### src/rtl/aes128_package.sv
// Tower-field GF(((2^2)^2)^2) types, constants and arithmetic in normal basis.
// Shared by the S-box datapath blocks and by their benches.
package aes128_package;

    typedef logic [1:0] bv2_t;
    typedef logic [3:0] bv4_t;
    typedef logic [7:0] bv8_t;

    // Normal-basis unity at each level is the all-ones vector.
    localparam bv2_t BV2_ONE = 2'b11;
    localparam bv4_t BV4_ONE = 4'hF;
    localparam bv8_t BV8_ONE = 8'hFF;

    // Norm scalers: both have absolute trace 1, so y^2+y+Sigma is irreducible.
    localparam bv2_t BV2_SIGMA = 2'b10;
    localparam bv4_t BV4_SIGMA = 4'h8;

    // Per-lane bundle between the reduction and the output multiply.
    typedef struct packed {
        bv8_t a;
        bv4_t t;
    } mid_t;

    function automatic bv2_t bv2_mul(input bv2_t x, input bv2_t y);
        logic e;
        e = (x[1] ^ x[0]) & (y[1] ^ y[0]);
        return {(x[1] & y[1]) ^ e, (x[0] & y[0]) ^ e};
    endfunction

    function automatic bv2_t bv2_sq(input bv2_t x);
        return {x[0], x[1]};
    endfunction

    function automatic bv2_t bv2_scl_sigma(input bv2_t x);
        return bv2_mul(x, BV2_SIGMA);
    endfunction

    function automatic bv4_t bv4_mul(input bv4_t x, input bv4_t y);
        bv2_t e;
        e = bv2_scl_sigma(bv2_mul(x[3:2] ^ x[1:0], y[3:2] ^ y[1:0]));
        return {bv2_mul(x[3:2], y[3:2]) ^ e, bv2_mul(x[1:0], y[1:0]) ^ e};
    endfunction

    function automatic bv4_t bv4_sq_scl(input bv4_t x);
        return bv4_mul(bv4_mul(x, x), BV4_SIGMA);
    endfunction

    function automatic bv8_t bv8_mul(input bv8_t x, input bv8_t y);
        bv4_t e;
        e = bv4_mul(bv4_mul(x[7:4] ^ x[3:0], y[7:4] ^ y[3:0]), BV4_SIGMA);
        return {bv4_mul(x[7:4], y[7:4]) ^ e, bv4_mul(x[3:0], y[3:0]) ^ e};
    endfunction

    // GF(2^8)->GF(2^4) reduction: the norm a1*a0 + (a1+a0)^2*Sigma.
    function automatic bv4_t bv8_norm(input bv8_t x);
        return bv4_mul(x[7:4], x[3:0]) ^ bv4_sq_scl(x[7:4] ^ x[3:0]);
    endfunction

    // First tower element that is a root of x^8+x^4+x^3+x+1.
    function automatic bv8_t bv8_root();
        bv8_t c, c2, c3, c4, c8, r;
        r = '0;
        for (int i = 255; i > 0; i--) begin
            c  = 8'(i);
            c2 = bv8_mul(c, c);
            c3 = bv8_mul(c2, c);
            c4 = bv8_mul(c2, c2);
            c8 = bv8_mul(c4, c4);
            if ((c8 ^ c4 ^ c3 ^ c ^ BV8_ONE) == '0) r = c;
        end
        return r;
    endfunction

    // AES polynomial basis -> tower, mapping x to the given root.
    function automatic bv8_t poly_to_tower(input logic [7:0] p,
                                           input bv8_t beta);
        bv8_t acc, pw;
        acc = '0;
        pw  = BV8_ONE;
        for (int i = 0; i < 8; i++) begin
            if (p[i]) acc = acc ^ pw;
            pw = bv8_mul(pw, beta);
        end
        return acc;
    endfunction

    function automatic logic [7:0] tower_to_poly(input bv8_t t,
                                                 input bv8_t beta);
        logic [7:0] r;
        r = '0;
        for (int i = 0; i < 256; i++) begin
            if (poly_to_tower(8'(i), beta) == t) r = 8'(i);
        end
        return r;
    endfunction

endpackage

### src/rtl/bv8_inv_pipe_bv4_inv.sv
// Combinational GF(2^4) inverter in the tower normal basis.
// Zero maps to zero since the GF(2^2) inverse is a squaring.
module bv4_inv
    import aes128_package::*;
(
    input  bv4_t a,
    output bv4_t b
);

    bv2_t a1;
    bv2_t a0;
    bv2_t norm;
    bv2_t theta;

    assign a1    = a[3:2];
    assign a0    = a[1:0];
    assign norm  = bv2_mul(a1, a0) ^ bv2_scl_sigma(bv2_sq(a1 ^ a0));
    assign theta = bv2_sq(norm);
    assign b     = {bv2_mul(theta, a0), bv2_mul(theta, a1)};

endmodule

### src/rtl/bv8_inv_pipe.sv
// Multi-lane elastic GF(2^8) inverter, three optional register slots.
// Define BV8_INV_PIPE_SELFCHECK_EN to add the a*b==1 output checker (out_err).
module bv8_inv_pipe
    import aes128_package::*;
#(
    parameter int         LANES     = 4,
    parameter logic [2:0] PIPE_MASK = 3'b111
) (
    input  logic               in_clock,
    input  logic               in_reset,
    input  logic               in_valid,
    output logic               out_ready,
    input  logic [8*LANES-1:0] in_a,
    output logic               out_valid,
    input  logic               in_ready,
    output logic [8*LANES-1:0] out_b
`ifdef BV8_INV_PIPE_SELFCHECK_EN
    ,
    output logic               out_err
`endif
);

    mid_t [LANES-1:0]   s0_d;
    mid_t [LANES-1:0]   s0_q;
    mid_t [LANES-1:0]   s1_d;
    mid_t [LANES-1:0]   s1_q;
    logic [8*LANES-1:0] s2_d;
    logic [8*LANES-1:0] s2_q;

    logic v0;
    logic v1;
    logic v2;
    logic r0;
    logic r1;
    logic r2;

`ifdef BV8_INV_PIPE_SELFCHECK_EN
    logic [8*LANES-1:0] s2_a_d;
    logic [8*LANES-1:0] s2_a_q;
    logic               err_hit;
    logic               err_q;
`endif

    for (genvar i = 0; i < LANES; i++) begin : g_lane
        bv4_t theta;

        assign s0_d[i].a = in_a[8*i +: 8];
        assign s0_d[i].t = bv8_norm(in_a[8*i +: 8]);

        bv4_inv u_inv (
            .a (s0_q[i].t),
            .b (theta)
        );

        assign s1_d[i].a = s0_q[i].a;
        assign s1_d[i].t = theta;

        assign s2_d[8*i +: 8] = {bv4_mul(s1_q[i].t, s1_q[i].a[3:0]),
                                 bv4_mul(s1_q[i].t, s1_q[i].a[7:4])};
`ifdef BV8_INV_PIPE_SELFCHECK_EN
        assign s2_a_d[8*i +: 8] = s1_q[i].a;
`endif
    end

    // Slot 0: after the GF(2^8)->GF(2^4) reduction.
    if (PIPE_MASK[0]) begin : g_s0_reg
        always_ff @(posedge in_clock) begin
            if (in_reset) begin
                v0   <= 1'b0;
                s0_q <= '0;
            end else if (r0) begin
                v0 <= in_valid;
                if (in_valid) s0_q <= s0_d;
            end
        end
        assign r0 = ~v0 | r1;
    end else begin : g_s0_thru
        assign v0   = in_valid;
        assign r0   = r1;
        assign s0_q = s0_d;
    end

    // Slot 1: after the GF(2^4) inversion.
    if (PIPE_MASK[1]) begin : g_s1_reg
        always_ff @(posedge in_clock) begin
            if (in_reset) begin
                v1   <= 1'b0;
                s1_q <= '0;
            end else if (r1) begin
                v1 <= v0;
                if (v0) s1_q <= s1_d;
            end
        end
        assign r1 = ~v1 | r2;
    end else begin : g_s1_thru
        assign v1   = v0;
        assign r1   = r2;
        assign s1_q = s1_d;
    end

    // Slot 2: output register.
    if (PIPE_MASK[2]) begin : g_s2_reg
        always_ff @(posedge in_clock) begin
            if (in_reset) begin
                v2   <= 1'b0;
                s2_q <= '0;
            end else if (r2) begin
                v2 <= v1;
                if (v1) s2_q <= s2_d;
            end
        end
`ifdef BV8_INV_PIPE_SELFCHECK_EN
        always_ff @(posedge in_clock) begin
            if (in_reset) s2_a_q <= '0;
            else if (r2 & v1) s2_a_q <= s2_a_d;
        end
`endif
        assign r2 = ~v2 | in_ready;
    end else begin : g_s2_thru
        assign v2   = v1;
        assign r2   = in_ready;
        assign s2_q = s2_d;
`ifdef BV8_INV_PIPE_SELFCHECK_EN
        assign s2_a_q = s2_a_d;
`endif
    end

    assign out_ready = r0 & ~in_reset;
    assign out_valid = v2;
    assign out_b     = s2_q;

`ifdef BV8_INV_PIPE_SELFCHECK_EN
    always_comb begin
        err_hit = 1'b0;
        for (int i = 0; i < LANES; i++) begin
            if (s2_a_q[8*i +: 8] != '0 &&
                bv8_mul(s2_a_q[8*i +: 8], s2_q[8*i +: 8]) != BV8_ONE)
                err_hit = 1'b1;
        end
    end

    always_ff @(posedge in_clock) begin
        if (in_reset) err_q <= 1'b0;
        else if (v2 & in_ready & err_hit) err_q <= 1'b1;
    end

    assign out_err = err_q;
`endif

endmodule
### config.mk
export PLATFORM = asap7
export DESIGN_NAME = bv8_inv_pipe
export DESIGN_NICKNAME = d
export VERILOG_FILES = /design/src/rtl/aes128_package.sv /design/src/rtl/bv8_inv_pipe_bv4_inv.sv /design/src/rtl/bv8_inv_pipe.sv
export SDC_FILE = /design/constraint.sdc
export NUM_CORES = 1
export LEC_CHECK = 0
export BUFFER_PORTS_ARGS = -buffer_cell BUFx2_ASAP7_75t_R
export CORE_MARGIN = 1.5
export CORE_UTILIZATION = 56
export CORNER = BC
export DETAILED_ROUTE_END_ITERATION = 6
export MAX_ROUTING_LAYER = M5
export PLACE_DENSITY = 0.79
export SYNTH_ARGS = -nofsm -noshare
export SYNTH_HDL_FRONTEND = slang
export SYNTH_SLANG_ARGS = --single-unit
### constraint.sdc
# times in ps, capacitances in fF
create_clock -name in_clock -period 220 [get_ports in_clock]
set_clock_uncertainty 20 [all_clocks]
set_input_delay 11 -clock in_clock [delete_from_list [all_inputs] [get_ports in_clock]]
set_output_delay 11 -clock in_clock [all_outputs]
set_load 3 [all_outputs]
==> key figures, run 1 <==
Worst hold path
  – Startpoint of the worst hold path: in_ready
  – Hold worst-path end: out_valid
  – Min-delay worst type: input port to flop
  – WHS Path Cells: 7

Drt
  – DR vias: 9899
  – Avg Vias per Cell: 6.87
  – Total wire length: 2490 um
  – Wire length per cell: 1.72 um
  – ANT nets after route: 0
  – First-pass detailed-route iteration total: 4
  – # DRC: 0
  – Starting DRT DRC Count: 248

Placement
  – Gp weighted congestion: 0.589
  – # port buffers: 69
  – Placed Instances: 1282
  – HPWL Detailed: 1770 um

Floorplan
  – Core box area: 239 sq um
  – Placement Rows: 57
  – Io pins: 70
  – Die Height: 18.6 um
  – Die ar.: 345 sq um
  – Initial core utilization: 56.7%
  – Die W: 18.6 um

Critical path
  – Reg-to-reg endpoint: s0_q[15]
  – Setup CP Type: flop to flop
  – WP data required: 255 ps
  – Reg2Reg Depth: 8
  – Arr. time, crit path: 247 ps
  – R2r setup slk: 8 ps
  – Critical path startpoint category: flop
  – Critical Path Fanout Max: 7
  – Worst flop-to-flop path startpoint: out_valid
  – CP Capture Type: flop

STA
  – F_max: 4710 MHz
  – Max-slew violation count: 0
  – Final Cycle Share: 96.4%
  – Relative slew slack: 76.6%
  – Setup violators final: 0
  – Setup TNS: 0 ps
  – Hold Vio Cnt, Final: 0
  – Min Tclk post-route: 212 ps
  – Worst Max-Slew Pin Slew: 75.0 ps
  – Unrepaired setup endpoints after global routing: false

Clock tree
  – CTS tree: built
  – CTS Root Cell: BUFx4
  – Reg clk slew, reported paths: 12 ps
  – Htree depth: 4
  – Clk buf depth: 2
  – Skew-Pair Late Insertion Delay: 63 ps
  – CTS buffer count: 17
  – Clk sinks: 131

Layout
  – Nets: 1350
  – Share of cells above drive strength 1: 49.1%
  – P&R area growth vs syn: 17.8%
  – # diodes: 0
  – Fin cells: 1441

Yosys
  – Avg Cell Area, Syn: 0.122 sq um
  – Top cell type by total area after synthesis: DFFHQNx1
  – Syn Nets: 1145
  – Top cells by area, synth: DFFHQNx1, XNOR2x2, OA211x2, NAND2x1, AO21x1
  – Synth top cells by count: INVx1, DFFHQNx1, NAND2x1
  – Post-synth ARST share: 0%
  – Distinct cells, synth: 33
  – Ys flop type: DFFHQNx1
  – Count leader, synth: INVx1
  – Synth warn: 1
  – Post-synthesis cell count: 1109
  – Share of the synthesized area in the top cell type: 28.1%
  – Sequential element share of the synthesized area: 28.1%
  – Synthesized area: 136 sq um
  – Seq cells post-synth: 131

Global route
  – M3 Use GR: 16.7%
  – Most Crowded Layer GR: M2
  – Number of global-route vias before repair: 8870
  – GRT Resource Usage Total: 11.2%
  – First-pass GRT wire length: 4010 um
  – GR Util M2: 21.0%
  – Global Route M4 Usage: 1.87%
  – Congestion Overflow GR: 0
  – Pin count of the biggest net entering global routing: 61

Run status
  – Status: complete, no violations

Power and ir drop
  – Largest vdd supply drop: 8.40 mV
  – Static Leakage: 111 nW
  – Pwr per Cell Area: 20200 nW/um^2

Flow run
  – Max-cap violations: 0
## metrics by stage
step                      util, %  area (sq um)  total power, mW  setup slack (ps)  hold slack (ps)
final                        66.9           160             3.23              7.89             1.94
after global routing         66.9           160             3.31              3.05            0.953
after CTS                    66.8           160             3.23              3.03            0.115
after detailed placement     60.3           144             2.10              9.31             18.8
after global placement       60.3           144             2.08              10.8             18.8
after floorplan                 -           136             1.98              7.19             1.95
## layout by cell type, fill, tap and decap left out, types with 2 or more instances in the layout
cell type / instances
AND2x2: 45
AND3x1: 22
AND4x1: 4
AO21x1: 94
AO221x1: 6
AO22x1: 2
AOI211x1: 8
AOI21x1: 50
AOI22x1: 2
BUFx10: 17
BUFx2: 194
BUFx24: 3
BUFx3: 58
BUFx4: 2
BUFx6f: 4
DFFHQNx1: 131
INVx1: 135
INVx5: 5
INVx6: 2
NAND2x1: 132
NAND3x1: 2
NOR2x1: 31
OA211x2: 118
OA21x2: 49
OA22x2: 10
OAI21x1: 8
OAI22x1: 13
OR2x2: 9
OR3x1: 26
OR3x2: 2
XNOR2x1: 8
XNOR2x2: 95
XOR2x2: 30
## state kept, by name (all words and copies together) (netlist names)
register and cells:
out_b 32, out_valid 1, s0_q 48, s1_q 48, v1 1, v0 1
## how the worst max path moves through the flow
stage / slack [ps] / end / from / depth (start not counted)
CTS: 3 / s1_q[14] / out_valid / 7
global route: 3 / out_ready / out_valid / 4
detailed placement: 9 / s0_q[36] / out_valid / 6
floorplan: 7 / s0_q[1] / out_valid / 6
finish: 8 / s0_q[15] / out_valid / 8
global placement: 11 / s0_q[36] / out_valid / 6
## power by group
part / switching (mW) / total (mW) / internal (mW) / leakage (nW)
sequential: 0.0725 / 1.06 / 0.989 / 21.2
clock: 0.419 / 1.11 / 0.689 / 5.68
combinational: 0.465 / 1.06 / 0.598 / 83.9
## kinds of logic after synthesis
family                 Yosys count  synth area share (%)
buffers and inverters          208                  8.43
AND/OR/NAND/NOR                275                  18.0
AO/OA/AOI/OAI                  362                  29.7
flip-flops                     131                  28.1
XOR/XNOR                       133                  15.8
## final cells by class
type	instances	area, sq um
clock buffer	23	5.10
sequential	131	38.2
tap	114	3.32
clock inverter	9	1.14
multi-input combinational	771	86.3
inverter	136	5.96
timing repair buffer	257	20.0
fill	1201	79.3
## repair_timing
item / in CTS / in global routing
pin swaps: 1 / 2
endpoints found under the setup margin: 1 / 7
gates resized for setup: 1 / 2
hold buffers: 124 / 0
setup buffers: 2 / 0
endpoints found under the hold margin: 79 / 0
gates cloned: 0 / 2
## routing by layer
layer / wire length (um) / up-vias
M6: 0 / 0
M7: 0 / -
M1: - / 4123
M5: 56 / 0
M3: 1180 / 444
M4: 181 / 49
M2: 1060 / 5283
## worst max-delay path, cell delays in order (launching register included)
cell and delay, ps:
DFFHQNx1 38, OR2x2 20, OR3x2 27, BUFx6f 16
NAND2x2 15, BUFx3 22, AND3x1 19, AO21x1 12
BUFx2 12
Note: power is estimated with default switching activity, not from simulation.
==> inputs of run 2 (changes only) <==
Settings changed: ABC_AREA from default to 1, CTS_BUF_LIST from default to BUFx16f_ASAP7_75t_R, PLACE_DENSITY 0.79 to 0.8.
==> run 2 against run 1 <==
Compared with the run above:
- register-to-register slack is essentially flat
- wire length shrank 15%
- clock power is essentially flat
- die area shrank 2.1%
- synthesized cell count shrank 10%
- worst setup slack lost 0.28 ps
- first-iteration DRC count shrank 38%
- global-route usage shrank 1.1 points
- largest power group unchanged
==> key figures, run 2 <==
Worst hold path
  – WHS Path Cells: 6
  – Min-delay worst type: input port to flop

STA
  – Unrepaired setup endpoints after global routing: false
  – Setup violators final: 0
  – Relative slew slack: 58.6%
  – Setup TNS: 0 ps
  – F_max: 4710 MHz
  – Hold Vio Cnt, Final: 0
  – Final Cycle Share: 96.5%
  – WHS: 1.57 ps
  – Max-slew violation count: 0
  – Worst Max-Slew Pin Slew: 133 ps
  – Min Tclk post-route: 212 ps

Yosys
  – Syn Nets: 1034
  – Synth top cells by count: XOR2x2, DFFHQNx1, NAND2x1
  – Seq cells post-synth: 131
  – Avg Cell Area, Syn: 0.133 sq um
  – Synth warn: 1
  – Post-synth ARST share: 0%
  – Share of the synthesized area in the top cell type: 28.9%
  – Distinct cells, synth: 30
  – Top cell type by total area after synthesis: DFFHQNx1
  – Post-synthesis cell count: 998
  – Count leader, synth: XOR2x2
  – Ys flop type: DFFHQNx1
  – Sequential element share of the synthesized area: 28.9%
  – Top cells by area, synth: DFFHQNx1, XOR2x2, AOI21x1, NAND2x1, XNOR2x2
  – Synthesized area: 132 sq um

Drt
  – # DRC: 0
  – Avg Vias per Cell: 6.45
  – ANT nets after route: 0
  – Wl on M2: 982 um
  – Starting DRT DRC Count: 153
  – First-pass detailed-route iteration total: 3
  – Routed M3 length: 964 um
  – M4 wire len: 119 um
  – Wire length per cell: 1.64 um
  – Total wire length: 2110 um
  – DR vias: 8302

Power and ir drop
  – Pwr per Cell Area: 21700 nW/um^2
  – Combinational share of power: 33.2%
  – Clock power share: 34.1%
  – Sw Ratio: 29.7%
  – Static Leakage: 103 nW
  – Largest vdd supply drop: 11.3 mV
  – Psw: 985 uW
  – Sequential share of power: 32.7%
  – Internal power: 2.33 mW

Clock tree
  – Reg clk slew, reported paths: 9 ps
  – Htree depth: 4
  – CTS Root Cell: BUFx16f
  – Clk sinks: 131
  – Clk buf depth: 2
  – Post-CTS setup buffers: 0
  – CTS tree: built
  – Skew-Pair Late Insertion Delay: 48 ps
  – CTS buffer count: 17

Flow run
  – Max-cap violations: 0

Critical path
  – Crit path max-delay family: simple AND/OR/NAND/NOR gates
  – Slowest-stage cell, CP: DFFHQNx1
  – Cell depth of the worst setup path: 8
  – Setup CP Type: flop to flop
  – Bufs and invs on worst path: 3
  – CP Capture Type: flop
  – Arr. time, crit path: 228 ps
  – Critical Path Fanout Max: 18
  – WP data required: 236 ps
  – Worst-path cell chain: NOR2x2, AND3x4, NOR2x1, INVx3, BUFx6f, NAND2x1, OA211x2, BUFx2
  – Critical path startpoint category: flop
  – Reg2Reg Depth: 8
  – Slowest stage delay, CP: 43 ps

Placement
  – Placed Instance Area: 139 sq um
  – # port buffers: 69
  – HPWL Detailed: 1580 um
  – Gp weighted congestion: 0.621

Layout
  – Commonest non-fill, non-tap cell in the layout: BUFx2
  – Nets: 1202
  – Design area: 153 sq um
  – Share of cells above drive strength 1: 46.3%
  – Commonest cells after routing, fill and taps aside: BUFx2, XOR2x2, DFFHQNx1
  – P&R area growth vs syn: 15.6%
  – # diodes: 0
  – Layout Utilization: 66.0%

Floorplan
  – Die W: 18.4 um
  – Initial core utilization: 57.1%
  – Placement Rows: 56
  – Io pins: 70
  – Core box area: 232 sq um
  – Die ar.: 338 sq um
  – Die Height: 18.4 um

Global route
  – Pin count of the biggest net entering global routing: 68
  – First-pass GRT wire length: 3590 um
  – Number of global-route vias before repair: 7719
  – GRT Resource Usage Total: 10.0%
  – Congestion Overflow GR: 0

Run status
  – Status: complete, no violations
-- run 2: cell count changes after synthesis, sizes merged, moves of 18 or more --
cell / previous run / this run
XOR2: 30 / 161
OA211: 118 / 28
INV: 136 / 85
NOR2: 31 / 81
XNOR2: 103 / 55
AOI21: 50 / 90
AND2: 45 / 14
OR3: 28 / 2
BUF: 72 / 52
OA21: 49 / 67
-- run 2: routing by layer --
metal  vias to the layer above  track usage (%)  share of wire (%)
M6                           0                -                  0
M2                        4517             20.1                 47
M5                           0             1.79                2.0
M7                           -                -                  0
M1                        3500                -                  -
M3                         244             14.0                 46
M4                          41             1.85                5.6
-- run 2: tightest hold or removal path, delay by kind of cell --
family	cells	cell delay, ps
buf+inv	4	50
compound gates	2	20
-- run 2: layout make-up --
cell class | instances | area (sq um)
Clock buffer | 17 | 5.45
Clock inverter | 12 | 0.685
Fill cell | 1153 | 78.8
Inverter | 85 | 3.86
Multi-Input combinational cell | 730 | 86.0
Sequential cell | 131 | 38.2
Tap cell | 112 | 3.27
Timing Repair Buffer | 201 | 15.6
-- run 2: kinds of logic (layout without fill, tap and decap cells) --
family          after synthesis  after routing  share of synthesized area (%)
xor+xnor                    216            216                           26.5
flops                       131            131                           28.9
simple gates                234            234                           15.8
compound gates              280            280                           22.7
buf+inv                     137            315                           6.20
-- run 2: power groups by stage --
stage	clock network, mW	registers [mW]	logic [mW]
floorplan	0	1.09	0.971
global placement	0	1.10	1.05
detailed placement	0	1.10	1.06
CTS	1.13	1.08	1.10
global route	1.17	1.09	1.14
finish	1.13	1.08	1.10
-- run 2: final timing paths --
path         startpoint       end  slack (ps)
min             in_a[3]   s0_q[7]           2
max           out_valid  s0_q[22]           8
max reg2reg   out_valid  s0_q[22]           8
min reg2reg    s0_q[31]  s0_q[31]          17
-- run 2: what timing repair did --
item / 4_1_cts / 5_1_grt
hold buffers: 104 / 1
resized for setup: 0 / 1
setup endpoints to repair: 0 / 14
hold endpoints to repair: 54 / 1
-- run 2: per-stage QoR --
| step | cells | power (mW) | setup slack, ps |
|---|---|---|---|
| floorplan | 998 | 2.06 | 17.7 |
| global placement | 1154 | 2.15 | 16.5 |
| detailed placement | 1154 | 2.16 | 14.5 |
| CTS | 1287 | 3.32 | 6.76 |
| global route | 1288 | 3.40 | 2.53 |
| finish | 1288 | 3.31 | 7.61 |
==> inputs of run 3 (changes only) <==
Settings changed: CORE_UTILIZATION 56 to 62, PLACE_DENSITY 0.8 to 0.83, SYNTH_HIERARCHICAL from default to 1, SYNTH_MINIMUM_KEEP_SIZE from default to 0.
Clock period 220 ps to 230 ps, I/O delays scaled along.
==> run 3 against run 2 <==
Compared with the run above:
- critical endpoint is now s0_q[35]
- largest power group unchanged
- area after synthesis increased by 3.4%
- core utilization increased by 7.4 points
- clock-buffer cell count increased by 4
- sequential cell count unchanged
- first-iteration DRC count increased by 47%
- fmax decreased by 3.2%
- wire length increased by 0.85%
- worst hold slack got worse by 0.37 ps
- register-to-register slack improved by 3 ps
- global-route usage increased by 0.85 points
==> key figures, run 3 <==
Clock tree
  – Skew-Pair Late Insertion Delay: 50 ps
  – CTS Root Cell: BUFx16f
  – Post-CTS setup buffers: 0
  – Clk buf depth: 2
  – CTS tree: built
  – Hold_buf cts: 108
  – Htree depth: 4
  – Clk sinks: 131
  – Reg clk slew, reported paths: 10 ps
  – CTS buffer count: 17
  – PostCTS Resize Cnt: 0

Floorplan
  – Io pins: 70
  – Initial core utilization: 63.5%
  – Die ar.: 319 sq um
  – Core box area: 216 sq um
  – Die Height: 17.9 um
  – Die W: 17.9 um
  – Placement Rows: 54

STA
  – F_max: 4560 MHz
  – Max-slew violation count: 0
  – Hold Vio Cnt, Final: 0
  – Relative slew slack: 71.9%
  – Setup TNS: 0 ps
  – Worst Max-Slew Pin Slew: 89.9 ps
  – WHS: 1.20 ps
  – Unrepaired setup endpoints after global routing: false
  – Min Tclk post-route: 219 ps
  – Final Cycle Share: 95.4%
  – Setup violators final: 0

Global route
  – Congestion Overflow GR: 0
  – First-pass GRT wire length: 3660 um
  – GRT Resource Usage Total: 10.9%
  – Number of global-route vias before repair: 8031
  – Pin count of the biggest net entering global routing: 61

Critical path
  – End point of the critical path: s0_q[35]
  – Slowest-stage cell, CP: DFFHQNx1
  – CP Capture Type: flop
  – R2r setup slk: 11 ps
  – Critical Path Fanout Max: 38
  – Worst flop-to-flop path startpoint: out_valid
  – Slowest stage delay, CP: 44 ps
  – WP data required: 247 ps
  – Reg2Reg Depth: 7
  – Setup CP Type: flop to flop
  – Reg-to-reg endpoint: s0_q[35]
  – Worst-path cell chain: NOR2x2, AND3x1, NOR2x2, BUFx6f, OA21x2, OA21x2, BUFx2
  – Arr. time, crit path: 236 ps
  – Crit path launch: out_valid
  – Critical path startpoint category: flop

Yosys
  – Sequential element share of the synthesized area: 27.9%
  – Count leader, synth: XOR2x2
  – Seq cells post-synth: 131
  – Top cell type by total area after synthesis: DFFHQNx1
  – Share of the synthesized area in the top cell type: 27.9%
  – Avg Cell Area, Syn: 0.131 sq um
  – Ys flop type: DFFHQNx1
  – Post-synth ARST share: 0%
  – Synthesized area: 137 sq um
  – Syn Nets: 1081
  – Top cells by area, synth: DFFHQNx1, XOR2x2, OA21x2, NAND2x1, XNOR2x2
  – Synth top cells by count: XOR2x2, DFFHQNx1, OA21x2
  – Post-synthesis cell count: 1045
  – Synth warn: 36
  – Distinct cells, synth: 25

Drt
  – Avg Vias per Cell: 6.39
  – # DRC: 0
  – Wire length per cell: 1.61 um
  – DR vias: 8438
  – ANT nets after route: 0
  – Total wire length: 2130 um
  – Starting DRT DRC Count: 225
  – First-pass detailed-route iteration total: 4

Layout
  – Design area: 158 sq um
  – P&R area growth vs syn: 15.7%
  – Nets: 1235
  – # diodes: 0
  – Commonest non-fill, non-tap cell in the layout: BUFx2
  – Share of cells above drive strength 1: 53.4%
  – Commonest cells after routing, fill and taps aside: BUFx2, XOR2x2, DFFHQNx1

Power and ir drop
  – Pwr per Cell Area: 22100 nW/um^2
  – Static Leakage: 110 nW
  – Largest vdd supply drop: 11.8 mV

Flow run
  – Max-cap violations: 0

Run status
  – Status: complete, no violations

Worst hold path
  – Min-delay worst type: input port to flop

Placement
  – Placed Instance Area: 142 sq um
  – Gp weighted congestion: 0.580
  – HPWL Detailed: 1510 um
  – # port buffers: 69
## run 3: cell type report
type                            instances  area [sq um]
Sequential cell                       131          38.2
Timing Repair Buffer                  193          14.7
Inverter                              116          5.23
Tap cell                              108          3.15
Clock inverter                         11          1.97
Multi-Input combinational cell        740          88.4
Fill cell                            1006          57.3
Clock buffer                           21          6.74
## run 3: through the flow
stage	worst slack [ps]	power [mW]	utilization (%)	std cells
after floorplan	28.7	2.06	-	1045
after global placement	24.5	2.13	65.8	1180
after detailed placement	21.6	2.14	65.8	1180
after CTS	20.0	3.51	73.4	1320
after global routing	9.60	3.59	73.4	1320
final	10.6	3.51	73.4	1320
## run 3: power breakdown
group / switching [mW] / internal [mW]
clock network: 0.471 / 0.867
registers: 0.0604 / 0.950
logic: 0.516 / 0.642
total: 1.05 / 2.46
## run 3: cells by family (layout without fill, tap and decap cells)
logic type	Yosys count	after routing	synth area share (%)
AOI/OAI and AO/OA	275	275	21.3
xor gates and xnor gates	238	238	28.3
and+or+nand+nor	227	227	15.0
buffers and inverters	174	341	7.50
DFF	131	131	27.9
## run 3: worst min-delay path by stage
stage | startpoint | slack (ps) | cells after the start | endpoint
finish | in_a[31] | 1 | 5 | s0_q[47]
global route | in_a[31] | 3 | 5 | s0_q[47]
CTS | in_a[20] | 0.2 | 6 | s0_q[24]
detailed placement | in_valid | 10 | 2 | v0
global placement | in_valid | 10 | 2 | v0
floorplan | in_valid | -3 | 1 | v0
## run 3: layer usage
| layer | GRT usage (%) | wire, um | vias to the layer above |
|---|---|---|---|
| M2 | 21.2 | 957 | 4536 |
| M1 | - | - | 3547 |
| M7 | - | 0 | - |
| M4 | 1.63 | 125 | 45 |
| M3 | 15.8 | 998 | 310 |
| M6 | - | 0 | 0 |
| M5 | 2.21 | 46 | 0 |
## run 3: critical path, delay by kind of cell (launching register included)
family / cells / cell delay, ps
flip-flops: 1 / 44
AO/OA/AOI/OAI: 2 / 42
buffers and inverters: 2 / 35
AND/OR/NAND/NOR: 3 / 52
